===== config.mk =====
export PLATFORM = asap7
export DESIGN_NAME = manchester_encoder_flat
export DESIGN_NICKNAME = d
export VERILOG_FILES = /design/src/rtl/line_code_pkg.sv /design/src/rtl/manchester_encoder_if.sv /design/src/rtl/manchester_encoder.sv /design/src/flat_wrapper.sv
export SDC_FILE = /design/constraint.sdc
export NUM_CORES = 1
export LEC_CHECK = 0
export ABC_AREA = 1
export CORE_AREA = 1.2 1.2 9.4 9.6
export CORNER = BC
export CTS_CLUSTER_DIAMETER = 8
export DETAILED_ROUTE_END_ITERATION = 6
export DIE_AREA = 0 0 10.6 10.8
export DONT_BUFFER_PORTS = 1
export GPL_ROUTABILITY_DRIVEN = 0
export PLACE_DENSITY_LB_ADDON = 0.12
export SLEW_MARGIN = 20
export SYNTH_ARGS = -nofsm -noshare
export SYNTH_HDL_FRONTEND = slang
export SYNTH_SLANG_ARGS = --single-unit

===== constraint.sdc =====
# times in ps, capacitances in fF
create_clock -name clk -period 550 [get_ports clk]
set_input_delay 110 -clock clk [delete_from_list [all_inputs] [get_ports clk]]
set_output_delay 110 -clock clk [all_outputs]
set_load 5 [all_outputs]

===== src/rtl/line_code_pkg.sv =====
// Shared line-code definitions for the Manchester encoder and downstream decoder.
//   line_state_t : encoder FSM state encoding (IDLE / FIRST / SECOND)
//   MAN_ONE      : chip pair sent for a data 1 (first chip in bit 1)
//   MAN_ZERO     : chip pair sent for a data 0
//   LINE_IDLE    : level driven on the line when no word is in flight
package line_code_pkg;

    typedef enum logic [1:0] {
        IDLE   = 2'd0,
        FIRST  = 2'd1,
        SECOND = 2'd2
    } line_state_t;

    localparam logic [1:0] MAN_ONE   = 2'b10;
    localparam logic [1:0] MAN_ZERO  = 2'b01;
    localparam logic       LINE_IDLE = 1'b0;

    // Chip pair for one data bit; bit [1] goes out first.
    function automatic logic [1:0] man_pair(input logic b);
        return b ? MAN_ONE : MAN_ZERO;
    endfunction

endpackage


===== src/rtl/manchester_encoder_if.sv =====
// Word handshake between a data source and the Manchester encoder.
//   data_in    : word to encode, sampled when data_valid && data_ready
//   data_valid : source holds a valid word
//   data_ready : encoder can take a word this cycle
interface manchester_encoder_if #(
    parameter int unsigned DATA_W = 8
) ();

    logic [DATA_W-1:0] data_in;
    logic              data_valid;
    logic              data_ready;

    modport master (
        output data_in,
        output data_valid,
        input  data_ready
    );

    modport slave (
        input  data_in,
        input  data_valid,
        output data_ready
    );

endinterface


===== src/rtl/manchester_encoder.sv =====
// Parallel-to-serial Manchester encoder, MSB first, one chip per clock.
//   clk            : chip clock, rising edge
//   rst            : asynchronous reset, active low
//   bus            : word handshake (data_in / data_valid / data_ready)
//   manchester_out : registered chip stream
//   line_active    : 1 while manchester_out carries a chip of a word
//   bits_sent      : data bits completed since reset, wraps at 16 bits
module manchester_encoder
    import line_code_pkg::*;
#(
    parameter int unsigned DATA_W = 8
) (
    input  logic                    clk,
    input  logic                    rst,
    manchester_encoder_if.slave     bus,
    output logic                    manchester_out,
    output logic                    line_active,
    output logic [15:0]             bits_sent
);

    localparam int unsigned IDX_W = (DATA_W > 1) ? $clog2(DATA_W) : 1;
    localparam logic [IDX_W-1:0] LAST_IDX = IDX_W'(DATA_W - 1);

    line_state_t       state_q, state_d;
    logic [DATA_W-1:0] shift_q, shift_d;
    logic [IDX_W-1:0]  idx_q, idx_d;
    logic              chip_d;
    logic              active_d;
    logic [1:0]        pair_d;
    logic              last_bit_c;
    logic              take_c;

    // Ready only while idle or on the second chip of the last bit.
    assign last_bit_c     = (state_q == SECOND) && (idx_q == LAST_IDX);
    assign bus.data_ready = (state_q == IDLE) || last_bit_c;
    assign take_c         = bus.data_valid && bus.data_ready;

    // State, datapath and registered outputs.
    always_ff @(posedge clk or negedge rst) begin
        if (!rst) begin
            state_q        <= IDLE;
            shift_q        <= '0;
            idx_q          <= '0;
            manchester_out <= LINE_IDLE;
            line_active    <= 1'b0;
            bits_sent      <= '0;
        end else begin
            state_q        <= state_d;
            shift_q        <= shift_d;
            idx_q          <= idx_d;
            manchester_out <= chip_d;
            line_active    <= active_d;
            if (state_q == SECOND) begin
                bits_sent <= bits_sent + 16'd1;
            end
        end
    end

    // Next state and datapath.
    always_comb begin
        state_d = state_q;
        shift_d = shift_q;
        idx_d   = idx_q;
        unique case (state_q)
            IDLE: begin
                if (take_c) begin
                    shift_d = bus.data_in;
                    idx_d   = '0;
                    state_d = FIRST;
                end
            end
            FIRST: begin
                state_d = SECOND;
            end
            SECOND: begin
                if (!last_bit_c) begin
                    shift_d = shift_q << 1;
                    idx_d   = idx_q + IDX_W'(1);
                    state_d = FIRST;
                end else if (take_c) begin
                    shift_d = bus.data_in;
                    idx_d   = '0;
                    state_d = FIRST;
                end else begin
                    state_d = IDLE;
                end
            end
            default: begin
                state_d = IDLE;
            end
        endcase
    end

    // Next chip follows the next state so the line lines up with the FSM.
    always_comb begin
        chip_d   = LINE_IDLE;
        active_d = 1'b0;
        pair_d   = man_pair(shift_d[DATA_W-1]);
        unique case (state_d)
            FIRST: begin
                chip_d   = pair_d[1];
                active_d = 1'b1;
            end
            SECOND: begin
                chip_d   = pair_d[0];
                active_d = 1'b1;
            end
            default: begin
                chip_d   = LINE_IDLE;
                active_d = 1'b0;
            end
        endcase
    end

endmodule


===== src/flat_wrapper.sv =====
// flat-port wrapper written by rule: the top's interface ports become plain ports
module manchester_encoder_flat import line_code_pkg::*;
#(
    parameter int unsigned DATA_W = 8
)
  (clk, rst, manchester_out, line_active, bits_sent, bus_data_in, bus_data_valid, bus_data_ready);
  manchester_encoder_if #(.DATA_W(DATA_W)) bus_i ();
  input  logic clk;
  input  logic rst;
  output logic manchester_out;
  output logic line_active;
  output logic [15:0] bits_sent;
  input wire logic [$bits(bus_i.data_in)-1:0] bus_data_in;
  input wire logic [$bits(bus_i.data_valid)-1:0] bus_data_valid;
  output wire logic [$bits(bus_i.data_ready)-1:0] bus_data_ready;
  assign bus_i.data_in = bus_data_in;
  assign bus_i.data_valid = bus_data_valid;
  assign bus_data_ready = bus_i.data_ready;
  manchester_encoder #(.DATA_W(DATA_W)) u_core (.clk(clk), .rst(rst), .bus(bus_i), .manchester_out(manchester_out), .line_active(line_active), .bits_sent(bits_sent));
endmodule

======== Yosys cells after proc, flatten, opt, wreduce, memory -nomap -nowiden ========
Index checks and enable logic that the tools add are counted.
operators by class
  add/subtract/negate cells ............... 2
  multiply operators ...................... 0
  equal/unequal tests ..................... 5
  bitwise logic cells ..................... 0
  reductions and logical operators ........ 6
  divide/modulo/power cells ............... 0
  shift-type cells ........................ 0
  magnitude comparators ................... 0
  mux-type cells .......................... 13
operators by type and width
  kind                     count
  $add A16 B1 Y16 const B  1
  $mux W8                  2
  $pmux W8 S2              1
  $mux W2                  3
  $mux W3                  2
  $pmux W2 S3              1
  $pmux W3 S2              1
  $eq A2 B1 Y1 const B     2
  $eq A2 B2 Y1 const B     2
  $add A3 B1 Y3 const B    1
  $eq A3 B3 Y1 const B     1
  $logic_and A1 B1 Y1      2
  $logic_not A2 Y1         1
  $mux W1                  2
  $pmux W1 S2              1
  $reduce_bool A2 Y1       1
  $reduce_or A2 Y1         1
  $logic_or A1 B1 Y1       1
word-level totals
  bits of input ports ..................... 11
  register bits after elaboration ......... 31
  memory bits (writable) .................. 0
  output and inout bits ................... 19
  ROM bits ................................ 0
  memories ................................ 0
  bits in latches ......................... 0

======== Depth between registers and ports, before layout ========
Gate-level depths: netlist (run 1).
  depth in word-level cells ............... 10
  gate-level depth with buffers ........... 10
  depth with buffers taken out ............ 10

======== Worst setup path before layout (run 1) ========
OpenSTA, ideal clock, no wires.
  path kind ............................... register to output
  from .................................... reg u_core.idx_q[0]
  to ...................................... out bus_data_ready
  cell stages (with the launch flop) ...... 6
  arrival ................................. 120.0 ps
  setup slack ............................. 320.0 ps
  cell sequence ........................... DFFASRHQNx1 > NOR2x2 > NAND2x2 > INVx2 > NAND2x2 > NAND2x2
on the way
  word-level cells in the longest chain between the ends .. 3
ends and longest elaborated chain
  item                    line                      text
  from (decl)             manchester_encoder.sv:26  logic [IDX_W-1:0] idx_q, idx_d;
  from (signal assigned)  manchester_encoder.sv:50  idx_q <= idx_d;
  $eq A3 B3 Y1            manchester_encoder.sv:34  assign last_bit_c = (state_q == SECOND) && (idx_q == LAST_IDX);
  $logic_and A1 B1 Y1     manchester_encoder.sv:34
  $logic_or A1 B1 Y1      manchester_encoder.sv:35  assign bus.data_ready = (state_q == IDLE) || last_bit_c;
  to (decl)               flat_wrapper.sv:15        output wire logic [$bits(bus_i.data_ready)-1:0] bus_data_ready;
Every way passes these cells.

======== Worst setup path after layout (run 1) ========
  from .................................... reg u_core.state_q[0]
  to ...................................... out bus_data_ready
on the way
  word-level cells in the longest chain between the ends .. 3
  elaborated cells between the ends (all ways) .. 4
ends and longest elaborated chain
  item                    line                      text
  from (decl)             manchester_encoder.sv:24  line_state_t state_q, state_d;
  from (signal assigned)  manchester_encoder.sv:48  state_q <= state_d;
  $eq A2 B2 Y1            manchester_encoder.sv:34
  $logic_and A1 B1 Y1     manchester_encoder.sv:34
  $logic_or A1 B1 Y1 *    manchester_encoder.sv:35
Every way passes the cells marked *; elsewhere a longest branch is shown, timed or not.

==> results of run 1 <==
## Yosys cell counts, drive strengths merged
cell type / instances
OAI21: 5
AO21: 12
XOR2: 13
AND3: 4
TIEHI: 1
AOI22: 2
AO32: 5
BUF: 3
OR4: 1
NAND2: 18
NOR3: 3
OA21: 5
OAI22: 1
NOR2: 16
INV: 37
NAND3: 4
AOI21: 4
DFFASRHQN: 31
OA211: 1
AND2: 6
## kinds of logic (layout without fill, tap and decap cells)
group / Yosys count / in the layout / share of synthesized area
and+or+nand+nor: 52 / 52 / 0.230
buffers and inverters: 40 / 45 / 0.0862
AOI/OAI and AO/OA: 35 / 35 / 0.145
DFF: 31 / 31 / 0.454
xor gates and xnor gates: 13 / 13 / 0.0829
other: 1 / 31 / 0.00169
## worst max-delay path by stage
stage | start | end | slack [ps]
final | u_core.state_q[0] | bus_data_ready | 231
after global routing | u_core.state_q[0] | bus_data_ready | 222
after CTS | u_core.state_q[0] | bus_data_ready | 231
after detailed placement | u_core.state_q[0] | bus_data_ready | 275
after global placement | u_core.state_q[0] | bus_data_ready | 278
after floorplan | u_core.idx_q[0] | bus_data_ready | 320
## placed cells by master (no fill, tap or decap), types with 4 or more instances in the layout
cell type	n
NOR2x1_ASAP7_75t_R	11
DFFASRHQNx1_ASAP7_75t_R	31
OAI21x1_ASAP7_75t_R	5
INVx1_ASAP7_75t_R	31
TIEHIx1_ASAP7_75t_R	31
NAND3x1_ASAP7_75t_R	4
NAND2x1_ASAP7_75t_R	11
AO32x1_ASAP7_75t_R	5
XOR2x2_ASAP7_75t_R	9
NAND2x2_ASAP7_75t_R	7
OA21x2_ASAP7_75t_R	5
BUFx2_ASAP7_75t_R	7
AO21x1_ASAP7_75t_R	12
AND3x1_ASAP7_75t_R	4
XOR2x1_ASAP7_75t_R	4
AOI21x1_ASAP7_75t_R	4
NOR2x2_ASAP7_75t_R	5
## metal layers
layer	vias to the layer above	share of wire
M6	0	0
M5	0	0.054
M3	79	0.46
M1	565	-
M4	25	0.10
M2	810	0.38
M7	-	0
## power breakdown
part           switching [mW]  total (mW)  internal, mW
logic                   0.110       0.184        0.0741
registers              0.0288       0.141         0.112
clock network          0.0291      0.0582        0.0290
## area by class of cell
cell class	count	area share
inverter	37	0.0618
sequential	31	0.402
clock buffer	8	0.0254
multi-input combinational	100	0.405
tap	60	0.0598
tie	31	0.0464
## registers in the layout (all words and copies together) (netlist names)
name and count:
u_core.state_q 2, u_core.idx_q 3, u_core.bits_sent 16, u_core.line_active 1, u_core.manchester_out 1, u_core.shift_q 8
## through the flow
| step | hold slack (ps) | std cells | area, sq um | setup slack (ps) | util |
|---|---|---|---|---|---|
| after global placement | 41.3 | 259 | 28.5 | 278 | 0.432 |
| after global routing | 43.9 | 267 | 29.2 | 222 | 0.443 |
| after floorplan | 38.3 | 202 | 27.2 | 320 | - |
| after CTS | 42.4 | 267 | 29.2 | 231 | 0.443 |
| final | 42.2 | 267 | 29.2 | 231 | 0.443 |
| after detailed placement | 42.3 | 259 | 28.5 | 275 | 0.432 |
## worst max-delay path, cell delays in order, from the launching register on
cell	delay (ps)
DFFASRHQNx1_ASAP7_75t_R	81
INVx6_ASAP7_75t_R	16
NOR2x2_ASAP7_75t_R	25
NAND2x2_ASAP7_75t_R	23
NAND2x2_ASAP7_75t_R	22
==> flow_summary_export.csv, run 1 <==
group,metric,value,unit
critical_path,regToRegSetupSlack,301,ps
detailed_routing,antenna_violating_nets_post_route,0,
critical_path,reg2reg_to,"u_core.manchester_out",
critical_path,worstPathRequired,440,ps
floorplanning,initial_core_utilization,0.392,
critical_path,rr_startpoint,"u_core.state_q[0]",
detailed_routing,totalWireLength,429,microns
clock_network,clock_buffer_count_from_cts,5,
power,peakVddDrop,1750,uV
timing,totalNegativeSetupSlack,0,ps
power,power_density,13100,nW/um^2
grt,grt_use_m3,0.0953,
clock_network,cts.sinks,31,
clock_network,clk_pin_slew_worst_paths,22,ps
grt,global_route.overflow_total,0,
grt,grt.busiest_layer,"M2",
detailed_routing,viasPerCell,5.54,
detailed_routing,vias,1479,
power,post-layout-total-power,0.384,mW
synthesis,syn_area,25.9,sq um
detailed_routing,initialDrtViolationCount,13,
hold_path,timing.hold.worst_path_depth,1,
grt,gr-usage-all-layers,0.0493,
grt,grt.m2_usage,0.101,
timing,timing.clock.skew,2.76,ps
synthesis,synthesis.instances,172,
floorplanning,fp.coreArea,66.0,sq um
critical_path,critical_path.max_fanout,12,
grt,grt_pass1_wl,705,microns
synthesis,synthesis.area_per_instance,0.150,sq um
timing,final_min_period_over_clock_period,0.579,
synthesis,post_synth_cell_types,30,
clock_network,cts_post_setup_buffers_inserted,0,
floorplanning,placementRows,30,
final_layout,register_area,11.8,sq um
clock_network,cts.root.buffer_cell,"BUFx2_ASAP7_75t_R",
clock_network,tritoncts,"built",
run_status,outcome,"completed",
clock_network,cts.htree.levels,2,
floorplanning,io-pin-count,30,
critical_path,path_type_of_the_worst_setup_path,"register to output pin",
grt,grt_pass1_vias,1465,
clock_network,ctsLongestPathBuffers,2,
hold_path,hold_path.startpoint,"u_core.bits_sent[14]",
synthesis,synth_warnings,1,
detailed_routing,route.layer.m2.wl,162,microns
flow_run,max-cap-violations,0,
final_layout,layout-drive-gt1-share,0.227,
critical_path,reg2reg_depth,9,
clock_network,post_cts.resized_instances,0,
synthesis,yosys.area.top_type_share,0.454,
final_layout,nNetsFinal,217,
final_layout,multi_input_comb_area,11.8,sq um
synthesis,yosysTopAreaCell,"DFFASRHQNx1_ASAP7_75t_R",
clock_network,worstSkewPairLatency,36,ps
grt,groute.layer.m4.usage,0.0280,
critical_path,cp-start-kind,"register",
critical_path,cp_arrival,209,ps
timing,slew_headroom,0.716,
timing,hold_viol_final,0,
placed_design,dp.final_hpwl,339,microns
hold_path,holdCritPathClass,"register to register",
hold_path,worst_hold_path.endpoint,"u_core.bits_sent[14]",
final_layout,layout-area-overhead-vs-synth,13.1,%
timing,max_slew.worst_pin.slew,90.8,ps
floorplanning,die_x,10.6,microns
synthesis,ys_seq_area_frac,0.454,
detailed_routing,route.detailed.drc,0,
timing,post_route_minimum_period,319,ps
timing,grt_setup_unrepaired,"no",
critical_path,critical_path.endpoint_type,"output pin",
detailed_routing,wl_cell,1.61,microns
timing,report.final.slew_viol_count,0,
final_layout,fillerInstances,333,
floorplanning,die_y,10.8,microns
placed_design,io_buffers,0,
grt,grt_max_degree,32,
final_layout,total_inserted_antenna_cells,0,
detailed_routing,detailroute.wirelength.m4,43,microns
detailed_routing,wl_m3,199,microns
power,leakage_power_of_the_design,12.8,nW
clock_network,count_of_hold_buffers_inserted_by_post_cts_repair,0,
timing,fmax,3140,MHz
synthesis,top_cells_by_area_synth,"DFFASRHQNx1_ASAP7_75t_R, XOR2x2_ASAP7_75t_R, INVx1_ASAP7_75t_R",
timing,finalSetupViolations,0,
synthesis,number_of_synthesized_register_bits,31,
detailed_routing,number_of_detailed_routing_iterations_run_before_antenna_repair,2,
floorplanning,fp.dieArea,114,sq um
(Power assumes the default switching activity.)
==> run 2: changes to the inputs <==
--- a/config.mk
+++ b/config.mk
@@ -5,12 +5,12 @@
 export SDC_FILE = /design/constraint.sdc
 export NUM_CORES = 1
 export LEC_CHECK = 0
-export ABC_AREA = 1
-export CORE_AREA = 1.2 1.2 9.4 9.6
+export ABC_AREA = 0
+export CORE_AREA = 1.2 1.2 8.9 9.1
 export CORNER = BC
 export CTS_CLUSTER_DIAMETER = 8
 export DETAILED_ROUTE_END_ITERATION = 6
-export DIE_AREA = 0 0 10.6 10.8
+export DIE_AREA = 0 0 10.1 10.3
 export DONT_BUFFER_PORTS = 1
 export GPL_ROUTABILITY_DRIVEN = 0
 export PLACE_DENSITY_LB_ADDON = 0.12
==> constraint.sdc (replaced) <==
# times in ps, capacitances in fF
create_clock -name clk -period 280 [get_ports clk]
set_input_delay 56 -clock clk [delete_from_list [all_inputs] [get_ports clk]]
set_output_delay 56 -clock clk [all_outputs]
set_load 5 [all_outputs]
==> run 2 against run 1 <==
Critical path depth shrank 1. Total power rose by 59%. Synthesized cell count down 12%. Clock skew fell by 0.12 ps. Sequential cell count unchanged. Hold slack worse by 17 ps. Cell area down 10%. Combinational power up 28%. Global-route usage fell by 0.070 points.
==> flow_summary_export.csv, run 2 <==
group,metric,value,unit
synthesis,synth_warnings,1,
power,share_clk_of_total_power,0.191,
final_layout,mostFrequentLayoutCells,"INVx1_ASAP7_75t_R, DFFASRHQNx1_ASAP7_75t_R, TIEHIx1_ASAP7_75t_R",
power,power_report.internal_total,0.373,mW
grt,global_route.overflow_total,0,
timing,setup_ws,39.4,ps
power,power_frac_seq,0.423,
critical_path,worst_setup_path_end,"bus_data_ready",
clock_network,post_cts.resized_instances,0,
floorplanning,placementRows,28,
critical_path,reg2reg_depth,4,
placed_design,dp.final_hpwl,290,microns
critical_path,critPathBufInv,1,
hold_path,timing.hold.worst_path_depth,1,
final_layout,fin_cells,244,
synthesis,number_of_synthesized_register_bits,31,
detailed_routing,route.detailed.drc,0,
critical_path,cp_slowest_stage_delay,59,ps
timing,hold_viol_final,0,
placed_design,placed_instance_area,25.4,sq um
power,power_frac_comb,0.385,
floorplanning,initial_core_utilization,0.394,
critical_path,cp-start-kind,"register",
timing,fin_hold_ws,25.5,ps
synthesis,yosysTopAreaCell,"DFFASRHQNx1_ASAP7_75t_R",
detailed_routing,viasPerCell,5.81,
grt,gr-usage-all-layers,0.0486,
final_layout,layout-drive-gt1-share,0.191,
critical_path,rr_startpoint,"u_core.bits_sent[1]",
placed_design,pre_cts_setup_slack,78.0,ps
clock_network,ctsLongestPathBuffers,2,
floorplanning,die_y,10.3,microns
synthesis,yosys.area.top_type_share,0.519,
timing,timing.clock.skew,2.64,ps
timing,finalSetupViolations,0,
clock_network,cts.htree.levels,2,
critical_path,critical_path.max_fanout,7,
synthesis,syn_area,22.7,sq um
detailed_routing,vias,1418,
critical_path,reg2reg_to,"u_core.bits_sent[13]",
clock_network,worstSkewPairLatency,36,ps
detailed_routing,initialDrtViolationCount,19,
placed_design,io_buffers,0,
critical_path,critical_path.endpoint_type,"output pin",
clock_network,clk_pin_slew_worst_paths,21,ps
final_layout,top_register,"u_core.bits_sent",
floorplanning,io-pin-count,30,
synthesis,synthesis.instances,151,
power,post-layout-total-power,0.610,mW
synthesis,ys_seq_area_frac,0.519,
clock_network,cts_post_setup_buffers_inserted,0,
detailed_routing,antenna_violating_nets_post_route,0,
clock_network,clock_buffer_count_from_cts,5,
critical_path,cp-startpoint,"u_core.state_q[1]",
critical_path,cp_arrival,185,ps
grt,grt_pass1_wl,646,microns
critical_path,timing.critical_path.depth,3,
timing,grt_setup_unrepaired,"no",
final_layout,layout-area-overhead-vs-synth,15.9,%
floorplanning,die_x,10.1,microns
run_status,outcome,"completed",
flow_run,max-cap-violations,0,
final_layout,final_area,26.3,sq um
critical_path,cp_top_family,"flip-flops",
critical_path,worstPathCellList,"INVx1 -> NAND2x1 -> AND2x2",
synthesis,synth-main-ff-cell,"DFFASRHQNx1_ASAP7_75t_R",
timing,post_route_minimum_period,241,ps
timing,max_slew.worst_pin.slew,101,ps
placed_design,numPlacedInstances,235,
critical_path,path_type_of_the_worst_setup_path,"register to output pin",
clock_network,cts.root.buffer_cell,"BUFx2_ASAP7_75t_R",
synthesis,yosys-top-cells-count,"INVx1_ASAP7_75t_R, DFFASRHQNx1_ASAP7_75t_R, AO21x1_ASAP7_75t_R",
synthesis,top_cells_by_area_synth,"DFFASRHQNx1_ASAP7_75t_R, INVx1_ASAP7_75t_R, XNOR2x2_ASAP7_75t_R",
critical_path,worstPathRequired,224,ps
floorplanning,fp.dieArea,104,sq um
timing,fmax,4160,MHz
timing,report.final.slew_viol_count,0,
critical_path,crit_slowest_cell,"DFFASRHQNx1_ASAP7_75t_R",
floorplanning,fp.coreArea,57.6,sq um
final_layout,largest_reg_flops,16,
synthesis,post_synth_cell_types,29,
detailed_routing,totalWireLength,388,microns
synthesis,synthArstFlopShare,1.00,
final_layout,nNetsFinal,198,
clock_network,cts.sinks,31,
clock_network,tritoncts,"built",
critical_path,regToRegSetupSlack,74,ps
timing,final_min_period_over_clock_period,0.859,
final_layout,postLayoutCoreUtil,0.456,
timing,totalNegativeSetupSlack,0,ps
hold_path,holdCritPathClass,"input port to register",
grt,grt_max_degree,32,
final_layout,most_frequent_standard_cell_in_the_layout_excluding_fill_and_tap_cells,"INVx1_ASAP7_75t_R",
grt,grt_pass1_vias,1360,
synthesis,synthMostInstantiatedCell,"INVx1_ASAP7_75t_R",
timing,slew_headroom,0.686,
synthesis,synthesis.area_per_instance,0.150,sq um
power,power.net_switching,0.237,mW
final_layout,reg.largest.list,"u_core.bits_sent x16, u_core.shift_q x8, u_core.idx_q x3",
detailed_routing,wl_cell,1.59,microns
power,switching_power_as_a_share_of_total_power,0.388,
power,power_density,23200,nW/um^2
final_layout,total_inserted_antenna_cells,0,
detailed_routing,number_of_detailed_routing_iterations_run_before_antenna_repair,4,
power,peakVddDrop,3620,uV
power,leakage_power_of_the_design,11.2,nW
-- run 2: metal layers --
metal | part of all wire | vias up | track usage | wire (microns)
M1 | - | 529 | - | -
M2 | 0.37 | 795 | 0.0999 | 144
M3 | 0.48 | 74 | 0.0929 | 187
M4 | 0.10 | 20 | 0.0277 | 40
M5 | 0.039 | 0 | 0.0181 | 15
M6 | 0 | 0 | 0 | 0
M7 | 0 | - | 0 | 0
-- run 2: what timing repair did --
item                                    in CTS  in global routing
hold buffers                                 1                  0
endpoints found under the hold margin       31                  0
endpoints found under the setup margin       0                  0
-- run 2: final cells by class --
type	instances	area, sq um
tap	56	1.63
fill	301	31.3
clock buffer	8	0.787
inverter	34	1.50
multi-input combinational	82	9.07
timing repair buffer	2	0.160
sequential	31	11.8
tie	31	1.36
-- run 2: worst min path at each step --
stage	from	to	slack (ps)
6_report	bus_data_in[0]	u_core.shift_q[0]	26
5_1_grt	bus_data_in[0]	u_core.shift_q[0]	22
4_1_cts	bus_data_in[0]	u_core.shift_q[0]	25
3_5_place_dp	rst	u_core.bits_sent[13]	40
3_3_place_gp	rst	u_core.bits_sent[10]	40
2_1_floorplan	rst	u_core.bits_sent[0]	39
-- run 2: cells by family after synthesis --
logic type / count (synthesis) / synth area share
and+or+nand+nor: 39 / 0.162
DFF: 31 / 0.519
AOI/OAI and AO/OA: 31 / 0.150
xor gates and xnor gates: 12 / 0.0882
buffers and inverters: 37 / 0.0792
other: 1 / 0.00193
-- run 2: power groups by stage --
stage	clock network, mW	registers (mW)	logic, mW
2_1_floorplan	0	0.260	0.212
3_3_place_gp	0	0.262	0.231
3_5_place_dp	0	0.262	0.231
4_1_cts	0.119	0.258	0.236
5_1_grt	0.125	0.262	0.246
6_report	0.117	0.258	0.235
==> run 3: changes to the inputs <==
--- a/config.mk
+++ b/config.mk
@@ -6,11 +6,11 @@
 export NUM_CORES = 1
 export LEC_CHECK = 0
 export ABC_AREA = 0
-export CORE_AREA = 1.2 1.2 8.9 9.1
+export CORE_AREA = 1.2 1.2 7.7 7.9
 export CORNER = BC
 export CTS_CLUSTER_DIAMETER = 8
 export DETAILED_ROUTE_END_ITERATION = 6
-export DIE_AREA = 0 0 10.1 10.3
+export DIE_AREA = 0 0 8.9 9.1
 export DONT_BUFFER_PORTS = 1
 export GPL_ROUTABILITY_DRIVEN = 0
 export PLACE_DENSITY_LB_ADDON = 0.12
==> run 3 against run 2 <==
Combinational power about the same. Clock skew increased by 0.72 ps. Largest power group unchanged. Cell area decreased by 0.67%. First-iteration DRC count decreased by 42%. Critical path depth unchanged. Maximum frequency decreased by 0.94%.
==> flow_summary_export.csv, run 3 (synthesis gave the netlist of run 2 again) <==
group,metric,value,unit
run_status,outcome,"completed",
clock_network,cts_post_setup_buffers_inserted,0,
timing,slew_headroom,0.696,
detailed_routing,wl_cell,1.61,microns
clock_network,post_cts.resized_instances,0,
final_layout,layout-area-overhead-vs-synth,15.1,%
floorplanning,fp.dieArea,81.0,sq um
hold_path,worst_hold_path.endpoint,"u_core.shift_q[0]",
critical_path,cp_top_family,"flip-flops",
timing,totalNegativeSetupSlack,0,ps
grt,grt_pass1_wl,633,microns
clock_network,cts.htree.levels,2,
final_layout,register_area,11.8,sq um
timing,fmax,4120,MHz
timing,hold_viol_final,0,
critical_path,cp_arrival,187,ps
final_layout,total_inserted_antenna_cells,0,
grt,global_route.overflow_total,0,
power,peakVddDrop,3330,uV
floorplanning,initial_core_utilization,0.544,
critical_path,critPathBufInv,1,
detailed_routing,initialDrtViolationCount,11,
detailed_routing,number_of_detailed_routing_iterations_run_before_antenna_repair,2,
timing,finalSetupViolations,0,
critical_path,reg2reg_depth,4,
critical_path,rr_startpoint,"u_core.bits_sent[1]",
clock_network,cts.root.buffer_cell,"BUFx2_ASAP7_75t_R",
final_layout,nNetsFinal,198,
final_layout,mostFrequentLayoutCells,"INVx1_ASAP7_75t_R, DFFASRHQNx1_ASAP7_75t_R, TIEHIx1_ASAP7_75t_R",
placed_design,pre_cts_setup_slack,75.0,ps
detailed_routing,route.detailed.drc,0,
detailed_routing,vias,1452,
final_layout,multi_input_comb_area,9.07,sq um
clock_network,tritoncts,"built",
placed_design,numPlacedInstances,227,
critical_path,path_type_of_the_worst_setup_path,"register to output pin",
critical_path,timing.critical_path.depth,3,
placed_design,dp.final_hpwl,288,microns
detailed_routing,totalWireLength,381,microns
grt,gr-usage-all-layers,0.0635,
floorplanning,io-pin-count,30,
timing,fin_hold_ws,24.2,ps
final_layout,top_register,"u_core.bits_sent",
grt,grt_max_degree,32,
detailed_routing,viasPerCell,6.15,
critical_path,reg2reg_to,"u_core.bits_sent[13]",
placed_design,io_buffers,0,
floorplanning,placementRows,24,
critical_path,cp-start-kind,"register",
critical_path,worstPathRequired,224,ps
final_layout,largest_reg_flops,16,
final_layout,fillerInstances,228,
timing,post_route_minimum_period,243,ps
timing,timing.clock.skew,3.36,ps
critical_path,cp_slowest_stage_delay,60,ps
critical_path,critical_path.endpoint_type,"output pin",
timing,setup_ws,37.1,ps
critical_path,critical_path.max_fanout,7,
power,leakage_power_of_the_design,11.3,nW
final_layout,most_frequent_standard_cell_in_the_layout_excluding_fill_and_tap_cells,"INVx1_ASAP7_75t_R",
clock_network,clk_pin_slew_worst_paths,23,ps
final_layout,reg.largest.list,"u_core.bits_sent x16, u_core.shift_q x8, u_core.idx_q x3",
timing,grt_setup_unrepaired,"no",
timing,max_slew.worst_pin.slew,97.2,ps
floorplanning,die_y,9.10,microns
final_layout,layout-drive-gt1-share,0.191,
timing,final_min_period_over_clock_period,0.868,
power,power_density,23700,nW/um^2
floorplanning,die_x,8.90,microns
flow_run,max-cap-violations,0,
critical_path,worstPathCellList,"INVx1 -> NAND2x1 -> AND2x2",
grt,grt_pass1_vias,1333,
clock_network,cts.sinks,31,
floorplanning,fp.coreArea,41.6,sq um
clock_network,ctsLongestPathBuffers,2,
final_layout,fin_cells,236,
critical_path,crit_slowest_cell,"DFFASRHQNx1_ASAP7_75t_R",
power,post-layout-total-power,0.618,mW
hold_path,timing.hold.worst_path_depth,1,
clock_network,clock_buffer_count_from_cts,5,
critical_path,regToRegSetupSlack,73,ps
hold_path,holdCritPathClass,"input port to register",
clock_network,count_of_hold_buffers_inserted_by_post_cts_repair,1,
hold_path,hold_path.startpoint,"bus_data_in[0]",
timing,report.final.slew_viol_count,0,
clock_network,worstSkewPairLatency,37,ps
detailed_routing,antenna_violating_nets_post_route,0,
-- run 3: cell types whose count changed in the layout (fill, tap and decap cells not counted), sizes merged --
cell,delta
BUF,-1
INV,+1
-- run 3: worst register-to-register path: cells and delay by family, from the launching register on --
kind | cells | stage delay, ps
simple gates | 3 | 134
flops | 1 | 51
xor+xnor | 1 | 10
-- run 3: layer usage --
metal,wire (microns),part of all wire,GRT usage,vias to the layer above
M1,-,-,-,527
M2,130,0.34,0.124,811
M3,185,0.49,0.127,93
M4,44,0.12,0.0321,21
M5,22,0.058,0.0291,0
M6,0,0,0,0
M7,0,0,0,-
-- run 3: how the worst max path moves through the flow --
stage	startpoint	to	slack, ps
6_report	u_core.state_q[1]	bus_data_ready	37
5_1_grt	u_core.state_q[1]	bus_data_ready	28
4_1_cts	u_core.state_q[1]	bus_data_ready	37
3_5_place_dp	u_core.bits_sent[1]	u_core.bits_sent[13]	75
3_3_place_gp	u_core.bits_sent[1]	u_core.bits_sent[13]	80
2_1_floorplan	u_core.bits_sent[1]	u_core.bits_sent[10]	92
-- run 3: stage by stage --
stage           util  cell area, sq um
3_3_place_gp   0.604              25.2
4_1_cts        0.626              26.1
2_1_floorplan      -              24.0
6_report       0.626              26.1
5_1_grt        0.626              26.1
3_5_place_dp   0.604              25.2
-- run 3: cell type report --
class                           count  share of cell area
Multi-Input combinational cell     82               0.348
Sequential cell                    31               0.451
Timing Repair Buffer                2             0.00615
Clock buffer                        7              0.0296
Clock inverter                      1             0.00279
Tap cell                           48              0.0537
Tie cell                           31              0.0520
Inverter                           34              0.0576
-- run 3: report_power, final --
| group | internal (mW) | leakage [nW] | total, mW | switching [mW] |
|---|---|---|---|---|
| Clock | 0.0658 | 0.647 | 0.123 | 0.0575 |
| Combinational | 0.0999 | 7.25 | 0.237 | 0.137 |
| Sequential | 0.213 | 3.41 | 0.258 | 0.0453 |
